[src/rtl/fetch_stage_if.sv]
// ---------------------------------------------------------------------------
// fetch_stage_if
// Instruction-cache request/response bus between the fetch stage and the
// icache. Each direction is a valid/ready handshake.
//   icache_req_valid   fetch -> icache   request valid
//   icache_req_addr    fetch -> icache   fetch address
//   icache_req_ready   icache -> fetch   icache accepts the request
//   icache_resp_valid  icache -> fetch   response valid (held until taken)
//   icache_resp_instr  icache -> fetch   fetched instruction word
//   icache_resp_ready  fetch -> icache   fetch stage accepts the response
// Modports: master = fetch stage side, slave = icache side.
// ---------------------------------------------------------------------------
interface fetch_stage_if #(
    parameter int WORD_SIZE = 32
);
    logic                 icache_req_valid;
    logic [WORD_SIZE-1:0] icache_req_addr;
    logic                 icache_req_ready;
    logic                 icache_resp_valid;
    logic [WORD_SIZE-1:0] icache_resp_instr;
    logic                 icache_resp_ready;

    modport master (
        output icache_req_valid,
        output icache_req_addr,
        input  icache_req_ready,
        input  icache_resp_valid,
        input  icache_resp_instr,
        output icache_resp_ready
    );

    modport slave (
        input  icache_req_valid,
        input  icache_req_addr,
        output icache_req_ready,
        output icache_resp_valid,
        output icache_resp_instr,
        input  icache_resp_ready
    );
endinterface

[src/rtl/fetch_stage.sv]
// ---------------------------------------------------------------------------
// fetch_stage
// Single-outstanding instruction fetch stage. Issues one icache request at a
// time, registers the returned instruction with its PC for the decoder, and
// squashes in-flight work on a downstream redirect.
// Ports:
//   clk, reset          clock, asynchronous active-high reset
//   stall               decoder cannot take a new instruction this cycle
//   redirect            taken branch/jump resolved downstream
//   redirect_pc         redirect target (low two bits ignored)
//   icache              fetch_stage_if master: icache request/response bus
//   instr_out, pc_out   registered instruction and its PC
//   valid_out           instr_out/pc_out are valid
// ---------------------------------------------------------------------------
module fetch_stage #(
    parameter int                   WORD_SIZE = 32,
    parameter logic [WORD_SIZE-1:0] BOOT_PC   = 32'h0000_1000,
    parameter logic [WORD_SIZE-1:0] NOP_INSTR = 32'h0000_0013
) (
    input  logic                 clk,
    input  logic                 reset,
    input  logic                 stall,
    input  logic                 redirect,
    input  logic [WORD_SIZE-1:0] redirect_pc,
    fetch_stage_if.master        icache,
    output logic [WORD_SIZE-1:0] instr_out,
    output logic [WORD_SIZE-1:0] pc_out,
    output logic                 valid_out
);

    localparam logic [1:0] ST_FETCH = 2'd0;  // may issue a request
    localparam logic [1:0] ST_WAIT  = 2'd1;  // one request outstanding
    localparam logic [1:0] ST_DRAIN = 2'd2;  // outstanding response is stale

    localparam logic [WORD_SIZE-1:0] PC_STEP = {{(WORD_SIZE-3){1'b0}}, 3'd4};

    logic [1:0]           state_r;
    logic [1:0]           state_nxt_s;
    logic [WORD_SIZE-1:0] pc_r;
    logic [WORD_SIZE-1:0] pc_nxt_s;
    logic [WORD_SIZE-1:0] instr_nxt_s;
    logic [WORD_SIZE-1:0] pc_out_nxt_s;
    logic                 valid_nxt_s;
    logic                 out_free_s;
    logic                 req_valid_s;
    logic                 resp_ready_s;
    logic                 req_hs_s;
    logic                 resp_hs_s;

    // Handshake outputs; both forced low while reset is held.
    always_comb begin
        out_free_s   = !valid_out || !stall;
        req_valid_s  = 1'b0;
        resp_ready_s = 1'b0;
        if (!reset) begin
            case (state_r)
                ST_FETCH: req_valid_s  = !redirect;
                ST_WAIT:  resp_ready_s = out_free_s;
                ST_DRAIN: resp_ready_s = 1'b1;  // stale data is always taken
                default: begin
                    req_valid_s  = 1'b0;
                    resp_ready_s = 1'b0;
                end
            endcase
        end else begin
            req_valid_s  = 1'b0;
            resp_ready_s = 1'b0;
        end
    end

    assign icache.icache_req_valid  = req_valid_s;
    assign icache.icache_req_addr   = pc_r;
    assign icache.icache_resp_ready = resp_ready_s;
    assign req_hs_s  = req_valid_s && icache.icache_req_ready;
    assign resp_hs_s = icache.icache_resp_valid && resp_ready_s;

    // Next-state, next-pc and output-register logic; redirect wins over all.
    always_comb begin
        state_nxt_s  = state_r;
        pc_nxt_s     = pc_r;
        pc_out_nxt_s = pc_out;
        // No new instruction written: hold under stall, otherwise retire it.
        if (valid_out && stall) begin
            instr_nxt_s = instr_out;
            valid_nxt_s = 1'b1;
        end else begin
            instr_nxt_s = NOP_INSTR;
            valid_nxt_s = 1'b0;
        end

        if (redirect) begin
            pc_nxt_s    = {redirect_pc[WORD_SIZE-1:2], 2'b00};
            instr_nxt_s = NOP_INSTR;
            valid_nxt_s = 1'b0;
            case (state_r)
                ST_FETCH:          state_nxt_s = ST_FETCH;
                // A response taken this cycle is simply dropped; otherwise
                // the one still in flight must be drained.
                ST_WAIT, ST_DRAIN: state_nxt_s = resp_hs_s ? ST_FETCH : ST_DRAIN;
                default:           state_nxt_s = ST_FETCH;
            endcase
        end else begin
            case (state_r)
                ST_FETCH: begin
                    if (req_hs_s) begin
                        state_nxt_s = ST_WAIT;
                    end else begin
                        state_nxt_s = ST_FETCH;
                    end
                end
                ST_WAIT: begin
                    // resp_ready only rises when the output slot is free.
                    if (resp_hs_s) begin
                        instr_nxt_s  = icache.icache_resp_instr;
                        pc_out_nxt_s = pc_r;
                        valid_nxt_s  = 1'b1;
                        pc_nxt_s     = pc_r + PC_STEP;
                        state_nxt_s  = ST_FETCH;
                    end else begin
                        state_nxt_s = ST_WAIT;
                    end
                end
                ST_DRAIN: begin
                    if (resp_hs_s) begin
                        state_nxt_s = ST_FETCH;
                    end else begin
                        state_nxt_s = ST_DRAIN;
                    end
                end
                default: state_nxt_s = ST_FETCH;
            endcase
        end
    end

    // State and output registers.
    always_ff @(posedge clk or posedge reset) begin
        if (reset) begin
            state_r   <= ST_FETCH;
            pc_r      <= BOOT_PC;
            instr_out <= NOP_INSTR;
            pc_out    <= {WORD_SIZE{1'b0}};
            valid_out <= 1'b0;
        end else begin
            state_r   <= state_nxt_s;
            pc_r      <= pc_nxt_s;
            instr_out <= instr_nxt_s;
            pc_out    <= pc_out_nxt_s;
            valid_out <= valid_nxt_s;
        end
    end

endmodule

[src/flat_wrapper.sv]
// flat-port wrapper written by rule: the top's interface ports become plain ports
module fetch_stage_flat 
#(
    parameter int                   WORD_SIZE = 32,
    parameter logic [WORD_SIZE-1:0] BOOT_PC   = 32'h0000_1000,
    parameter logic [WORD_SIZE-1:0] NOP_INSTR = 32'h0000_0013
)
  (clk, reset, stall, redirect, redirect_pc, instr_out, pc_out, valid_out, icache_icache_req_valid, icache_icache_req_addr, icache_icache_req_ready, icache_icache_resp_valid, icache_icache_resp_instr, icache_icache_resp_ready);
  fetch_stage_if #(.WORD_SIZE(WORD_SIZE)) icache_i ();
  input  logic clk;
  input  logic reset;
  input  logic stall;
  input  logic redirect;
  input  logic [WORD_SIZE-1:0] redirect_pc;
  output logic [WORD_SIZE-1:0] instr_out;
  output logic [WORD_SIZE-1:0] pc_out;
  output logic valid_out;
  output wire logic [$bits(icache_i.icache_req_valid)-1:0] icache_icache_req_valid;
  output wire logic [$bits(icache_i.icache_req_addr)-1:0] icache_icache_req_addr;
  input wire logic [$bits(icache_i.icache_req_ready)-1:0] icache_icache_req_ready;
  input wire logic [$bits(icache_i.icache_resp_valid)-1:0] icache_icache_resp_valid;
  input wire logic [$bits(icache_i.icache_resp_instr)-1:0] icache_icache_resp_instr;
  output wire logic [$bits(icache_i.icache_resp_ready)-1:0] icache_icache_resp_ready;
  assign icache_icache_req_valid = icache_i.icache_req_valid;
  assign icache_icache_req_addr = icache_i.icache_req_addr;
  assign icache_i.icache_req_ready = icache_icache_req_ready;
  assign icache_i.icache_resp_valid = icache_icache_resp_valid;
  assign icache_i.icache_resp_instr = icache_icache_resp_instr;
  assign icache_icache_resp_ready = icache_i.icache_resp_ready;
  fetch_stage #(.WORD_SIZE(WORD_SIZE), .BOOT_PC(BOOT_PC), .NOP_INSTR(NOP_INSTR)) u_core (.clk(clk), .reset(reset), .stall(stall), .redirect(redirect), .redirect_pc(redirect_pc), .icache(icache_i), .instr_out(instr_out), .pc_out(pc_out), .valid_out(valid_out));
endmodule
[config.mk]
export PLATFORM = asap7
export DESIGN_NAME = fetch_stage_flat
export DESIGN_NICKNAME = d
export VERILOG_FILES = /design/src/rtl/fetch_stage_if.sv /design/src/rtl/fetch_stage.sv /design/src/flat_wrapper.sv
export SDC_FILE = /design/constraint.sdc
export NUM_CORES = 1
export LEC_CHECK = 0
export ABC_CLOCK_PERIOD_IN_PS = 700
export BUFFER_PORTS_ARGS = -buffer_cell BUFx2_ASAP7_75t_R
export CAP_MARGIN = 20
export CORE_MARGIN = 2
export CORE_UTILIZATION = 58
export CORNER = BC
export CTS_BUF_LIST = BUFx4_ASAP7_75t_R BUFx8_ASAP7_75t_R
export CTS_CLUSTER_SIZE = 30
export DETAILED_ROUTE_END_ITERATION = 8
export PLACE_DENSITY = 0.91
export SLEW_MARGIN = 10
export SYNTH_ARGS = -nofsm -noshare
export SYNTH_HDL_FRONTEND = slang
export SYNTH_SLANG_ARGS = --single-unit
[constraint.sdc]
# times in ps, capacitances in fF
create_clock -name clk -period 700 [get_ports clk]
set_input_delay 105 -clock clk [delete_from_list [all_inputs] [get_ports clk]]
set_output_delay 105 -clock clk [all_outputs]
set_load 1 [all_outputs]
==> results.ini, run 1 <==
[layout]
nets=799
multiInputGateArea_sq_um=28.2
postLayoutCoreUtil=0.746
drive_above_1_share=0.395
antennaDiodeCount=0
final_common_cell=BUFx2
n_fill_cell=581
layout_common_cells=BUFx2 (162), INVx1 (98), DFFASRHQNx1 (95), TIEHIx1 (95), NAND2x1 (39)
seq_area_sq_um=36.0
area_growth_syn_to_layout_pct=24.6

[route]
avgViaCountPerCell=6.84
drt_iter0_drc=167
drt-total-wl_um=1770
drcViolationCount=0
ant_nets=0
drt_first_pass_iters=6
wl_per_cell_um=2.17
route.vias.total=5564

[sta]
tightest_slew_ps=227
rsz0062_at_grt=no
slew_headroom=0.289
skew_ps=4.44
fin_crit_ps=394
min_period_over_period=0.562
setup_viol=0
fmax_mhz=2540
tns_ps=0
final-hold-violation-count=0
slew_viol_final=0

[yosys]
synth-simple-area-share=0.176
syn_area_sq_um=71.2
syn_area_per_cell_sq_um=0.145
synthCells=492
synth_area_leaders=DFFASRHQNx1 (51%), INVx1 (6.1%), OA21x2 (5.0%)
synth_ff_type=DFFASRHQNx1
synth_top_cell_area_share=0.506
synth_comb_area_leader=simple AND/OR/NAND/NOR gates
synth_compound_area_frac=0.174
synth_seq_cells=95
synth_xor_area_frac=0.0452
synth_top_cell_by_area=DFFASRHQNx1
async_flop_share=1.00
ys_warn_count=1
seq_area_frac_synth=0.506
synthDistinctLibCells=33
synth_fa_ha_area_frac=0

[clock_network]
clk_pin_slew_ps=22
holdBufCountCts=0
cts_buffers=9
ctsResizeCount=0
root_buffer=BUFx4
cts.sinks=95
postCtsSetupRepairBufs=0
cts.htree.levels=3
cts_tree=built
clockBufferDepth=2
clock_latency_ps=50

[setup_path]
path_buf_inv=3
crit_family=buffers and inverters
worst-setup-path-type=input port to output pin
critPathLaunchType=input port
arrival_ps=289
crit_fanout=36
max_stage_delay_ps=79
crit_required_ps=595
path_common_cell=BUFx2
crit_path_cell_trace=BUFx2 -> INVx1 -> AND4x1 -> BUFx2
endpoint_kind=output pin
crit_path_top_delay_cell=INVx1

[power_and_ir_drop]
cellPowerDensity_nw_per_um2=6000
ir_worst_vdd_uv=3040
p_leak_nw=41.7

[grt]
gr-total-overflow=0
grt_pass1_vias=5123
grt_max_degree=64
track_usage=0.0915
grt_pass1_wl_um=2710

[die]
pin_count=169
rows=40
initial_utilization=0.599
dieArea_sq_um=227
core-area_sq_um=119
die_w_um=15.1
die_h_um=15.1

[status]
status=finished clean

[placed_design]
gp_congestion=0.578
hpwl_um=1360
port_buffers=162

[min_path]
hp-class=flop to flop

[flow_run]
max-cap-violations=0

[per-layer routing]
metal / track usage / part of all wire / vias up / wire, um
M3: 0.173 / 0.46 / 486 / 809
M4: 0.0560 / 0.15 / 115 / 263
M1: - / - / 1999 / -
M7: 0.00201 / 0.0023 / - / 4
M6: 0.000266 / 0 / 2 / 0
M5: 0.0397 / 0.073 / 2 / 129
M2: 0.183 / 0.32 / 2960 / 559
[synthesized netlist by cell type (all sizes together), types with 10 or more instances]
cell type and n:
AND2 29, AO21 19, AO32 29, BUF 35, DFFASRHQN 95, INV 99
NAND2 39, OA21 35, OR2 10, OR3 10, OR4 18, OR5 11
XNOR2 20
[layout make-up]
type	count	area share
Inverter	99	0.0490
Sequential cell	95	0.406
Tap cell	80	0.0263
Tie cell	99	0.0488
Clock buffer	9	0.0104
Multi-Input combinational cell	261	0.318
Clock inverter	7	0.00641
Timing Repair Buffer	164	0.135
[metrics by stage]
step | instances | hold WS, ps | setup WS, ps | total power [mW] | area, sq um
CTS | 814 | 46.3 | 314 | 0.536 | 88.7
floorplan | 589 | 46.9 | 216 | 0.362 | 75.5
global route | 814 | 47.2 | 300 | 0.551 | 88.7
detailed placement | 798 | 46.3 | 284 | 0.429 | 87.2
finish | 814 | 46.5 | 306 | 0.533 | 88.7
global placement | 798 | 46.0 | 292 | 0.425 | 87.2
[path summary, 6_finish.rpt]
check,start,endpoint,slack (ps),cells after the start
min in group asynchronous,reset,u_core.state_r[0],78,2
max in group asynchronous,reset,u_core.instr_out[0],475,3
worst min-delay path,u_core.instr_out[22],u_core.instr_out[22],46,2
worst min register to register,u_core.instr_out[22],u_core.instr_out[22],46,2
worst max register to register,u_core.state_r[0],u_core.valid_out,418,4
worst max-delay path,redirect,icache_icache_req_valid,306,4
[registers in the layout, indices dropped and copies added, names as in the netlist]
register                       cells
u_core.state_r                     2
u_core.instr_out                  32
u_core.pc_out                     30
u_core.icache.icache_req_addr     30
u_core.valid_out                   1
[worst min-delay path: stages, from the launching register on]
cell	delay (ps)
DFFASRHQNx1	40
INVx1	7
AO32x1	14
[logic make-up (layout without fill, tap and decap cells)]
family,after synthesis,after routing
xor+xnor,20,20
buf+inv,134,279
other cells,2,99
flops,95,95
compound gates,106,106
simple gates,135,135
[where the power goes]
group | internal, mW | leakage, nW | switching [mW]
registers | 0.217 | 10.5 | 0.0233
logic | 0.0991 | 30.1 | 0.0830
clock network | 0.0369 | 1.09 | 0.0738
No activity file was read; power rests on OpenSTA's default activity.
==> run 2, diff against run 1 <==
Settings changed: ABC_CLOCK_PERIOD_IN_PS 700 to 330, CORE_UTILIZATION 58 to 49, PLACE_DENSITY 0.91 to 0.82.
Clock period 700 ps to 330 ps, I/O delays scaled along.
==> results.ini, run 2 (same netlist as run 1, synthesis figures left out) <==
[die]
dieArea_sq_um=258
rows=44
die_w_um=16.1
initial_utilization=0.500
core-area_sq_um=142
pin_count=169
die_h_um=16.1

[setup_path]
r2r_slack_ps=79
crit_fanout=10
reg2reg_from=u_core.state_r[0]
endpoint_kind=output pin
rr_endpoint=u_core.pc_out[28]
crit_required_ps=281
critPathLaunchType=flop
ff2ff_path_depth=6
arrival_ps=205
worst-setup-path-type=flop to output pin

[clock_network]
clock_latency_ps=49
root_buffer=BUFx4
postCtsSetupRepairBufs=0
cts_buffers=9
ctsResizeCount=0
cts_tree=built
clk_pin_slew_ps=20
holdBufCountCts=0
cts.sinks=95
clockBufferDepth=2
cts.htree.levels=3

[grt]
track_usage=0.0821
grt_pass1_vias=5143
grt_pass1_wl_um=2720
grt_max_degree=59
gr-total-overflow=0

[min_path]
hp-class=input port to flop
whs_path_depth=3
min_to=u_core.icache.icache_req_addr[10]
min_from=redirect_pc[10]

[sta]
fin_crit_ps=254
fmax_mhz=3930
setup_viol=0
tns_ps=0
min_period_over_period=0.771
slew_headroom=0.522
skew_ps=2.88
tightest_slew_ps=153
final-hold-violation-count=0
rsz0062_at_grt=no
slew_viol_final=0
whs_ps=10.4

[layout]
regMostFlops=u_core.instr_out
largest_reg_flops=32
final_common_cell=BUFx2
nets=803
layout_common_cells=BUFx2 (162), INVx1 (98), DFFASRHQNx1 (95), TIEHIx1 (95), NAND2x1 (39)
area_growth_syn_to_layout_pct=25.7
drive_above_1_share=0.398
antennaDiodeCount=0

[route]
m2Wirelength_um=550
wl_m4_um=302
m3_length_um=801
drt_first_pass_iters=4
drt_iter0_drc=138
ant_nets=0
wl_per_cell_um=2.16
drt-total-wl_um=1780
route.vias.total=5546
drcViolationCount=0
avgViaCountPerCell=6.71

[power_and_ir_drop]
ir_worst_vdd_uv=3280
power.internal_mw=0.780
combPwrFrac=0.336
seqPwrFrac=0.442
switching_share=0.322
clkPwrFrac=0.222
cellPowerDensity_nw_per_um2=12800
switchingPower_mw=0.370
p_leak_nw=42.3

[placed_design]
gp_congestion=0.597
hpwl_um=1380
port_buffers=162

[status]
status=finished clean

[flow_run]
max-cap-violations=0

-- run 2: power by group through the flow --
stage               sequential, mW  clock (mW)  combinational (mW)
floorplan                    0.510           0               0.255
finish                       0.509       0.255               0.386
global placement             0.518           0               0.385
detailed placement           0.519           0               0.390
global route                 0.513       0.269               0.410
CTS                          0.509       0.257               0.392
-- run 2: final cells by class --
| cell class | instances | area (sq um) |
|---|---|---|
| Clock inverter | 3 | 0.204 |
| Clock buffer | 13 | 1.47 |
| Fill cell | 732 | 52.9 |
| Tap cell | 88 | 2.57 |
| Inverter | 99 | 4.34 |
| Tie cell | 99 | 4.33 |
| Timing Repair Buffer | 168 | 12.4 |
| Multi-Input combinational cell | 261 | 28.2 |
| Sequential cell | 95 | 36.0 |
-- run 2: metrics by stage --
stage	setup WS, ps	util	power [mW]	cell area, sq um	std cells
after global routing	71.3	0.629	1.19	89.6	826
after global placement	78.7	0.617	0.903	87.9	810
after detailed placement	80.7	0.617	0.909	87.9	810
after CTS	75.9	0.629	1.16	89.6	826
final	75.5	0.629	1.15	89.6	826
after floorplan	23.0	-	0.766	75.5	589
-- run 2: routing by layer --
| metal | global-route usage | vias up |
|---|---|---|
| M1 | - | 2007 |
| M3 | 0.152 | 457 |
| M7 | 0 | - |
| M5 | 0.0419 | 2 |
| M6 | 0 | 0 |
| M2 | 0.157 | 2966 |
| M4 | 0.0566 | 114 |
-- run 2: worst max path at each step --
stage / from / to / slack (ps)
after floorplan: reset / u_core.pc_out[15] / 23
after global placement: redirect / u_core.pc_out[24] / 79
after detailed placement: redirect / u_core.pc_out[20] / 81
after CTS: u_core.state_r[0] / icache_icache_resp_ready / 76
after global routing: u_core.state_r[0] / icache_icache_resp_ready / 71
final: u_core.state_r[0] / icache_icache_resp_ready / 76
-- run 2: worst max-delay path, stage by stage, from the launching register on --
cell and delay, ps:
DFFASRHQNx1 59, INVx1 12, OA211x2 41, OA21x2 25, BUFx2 16
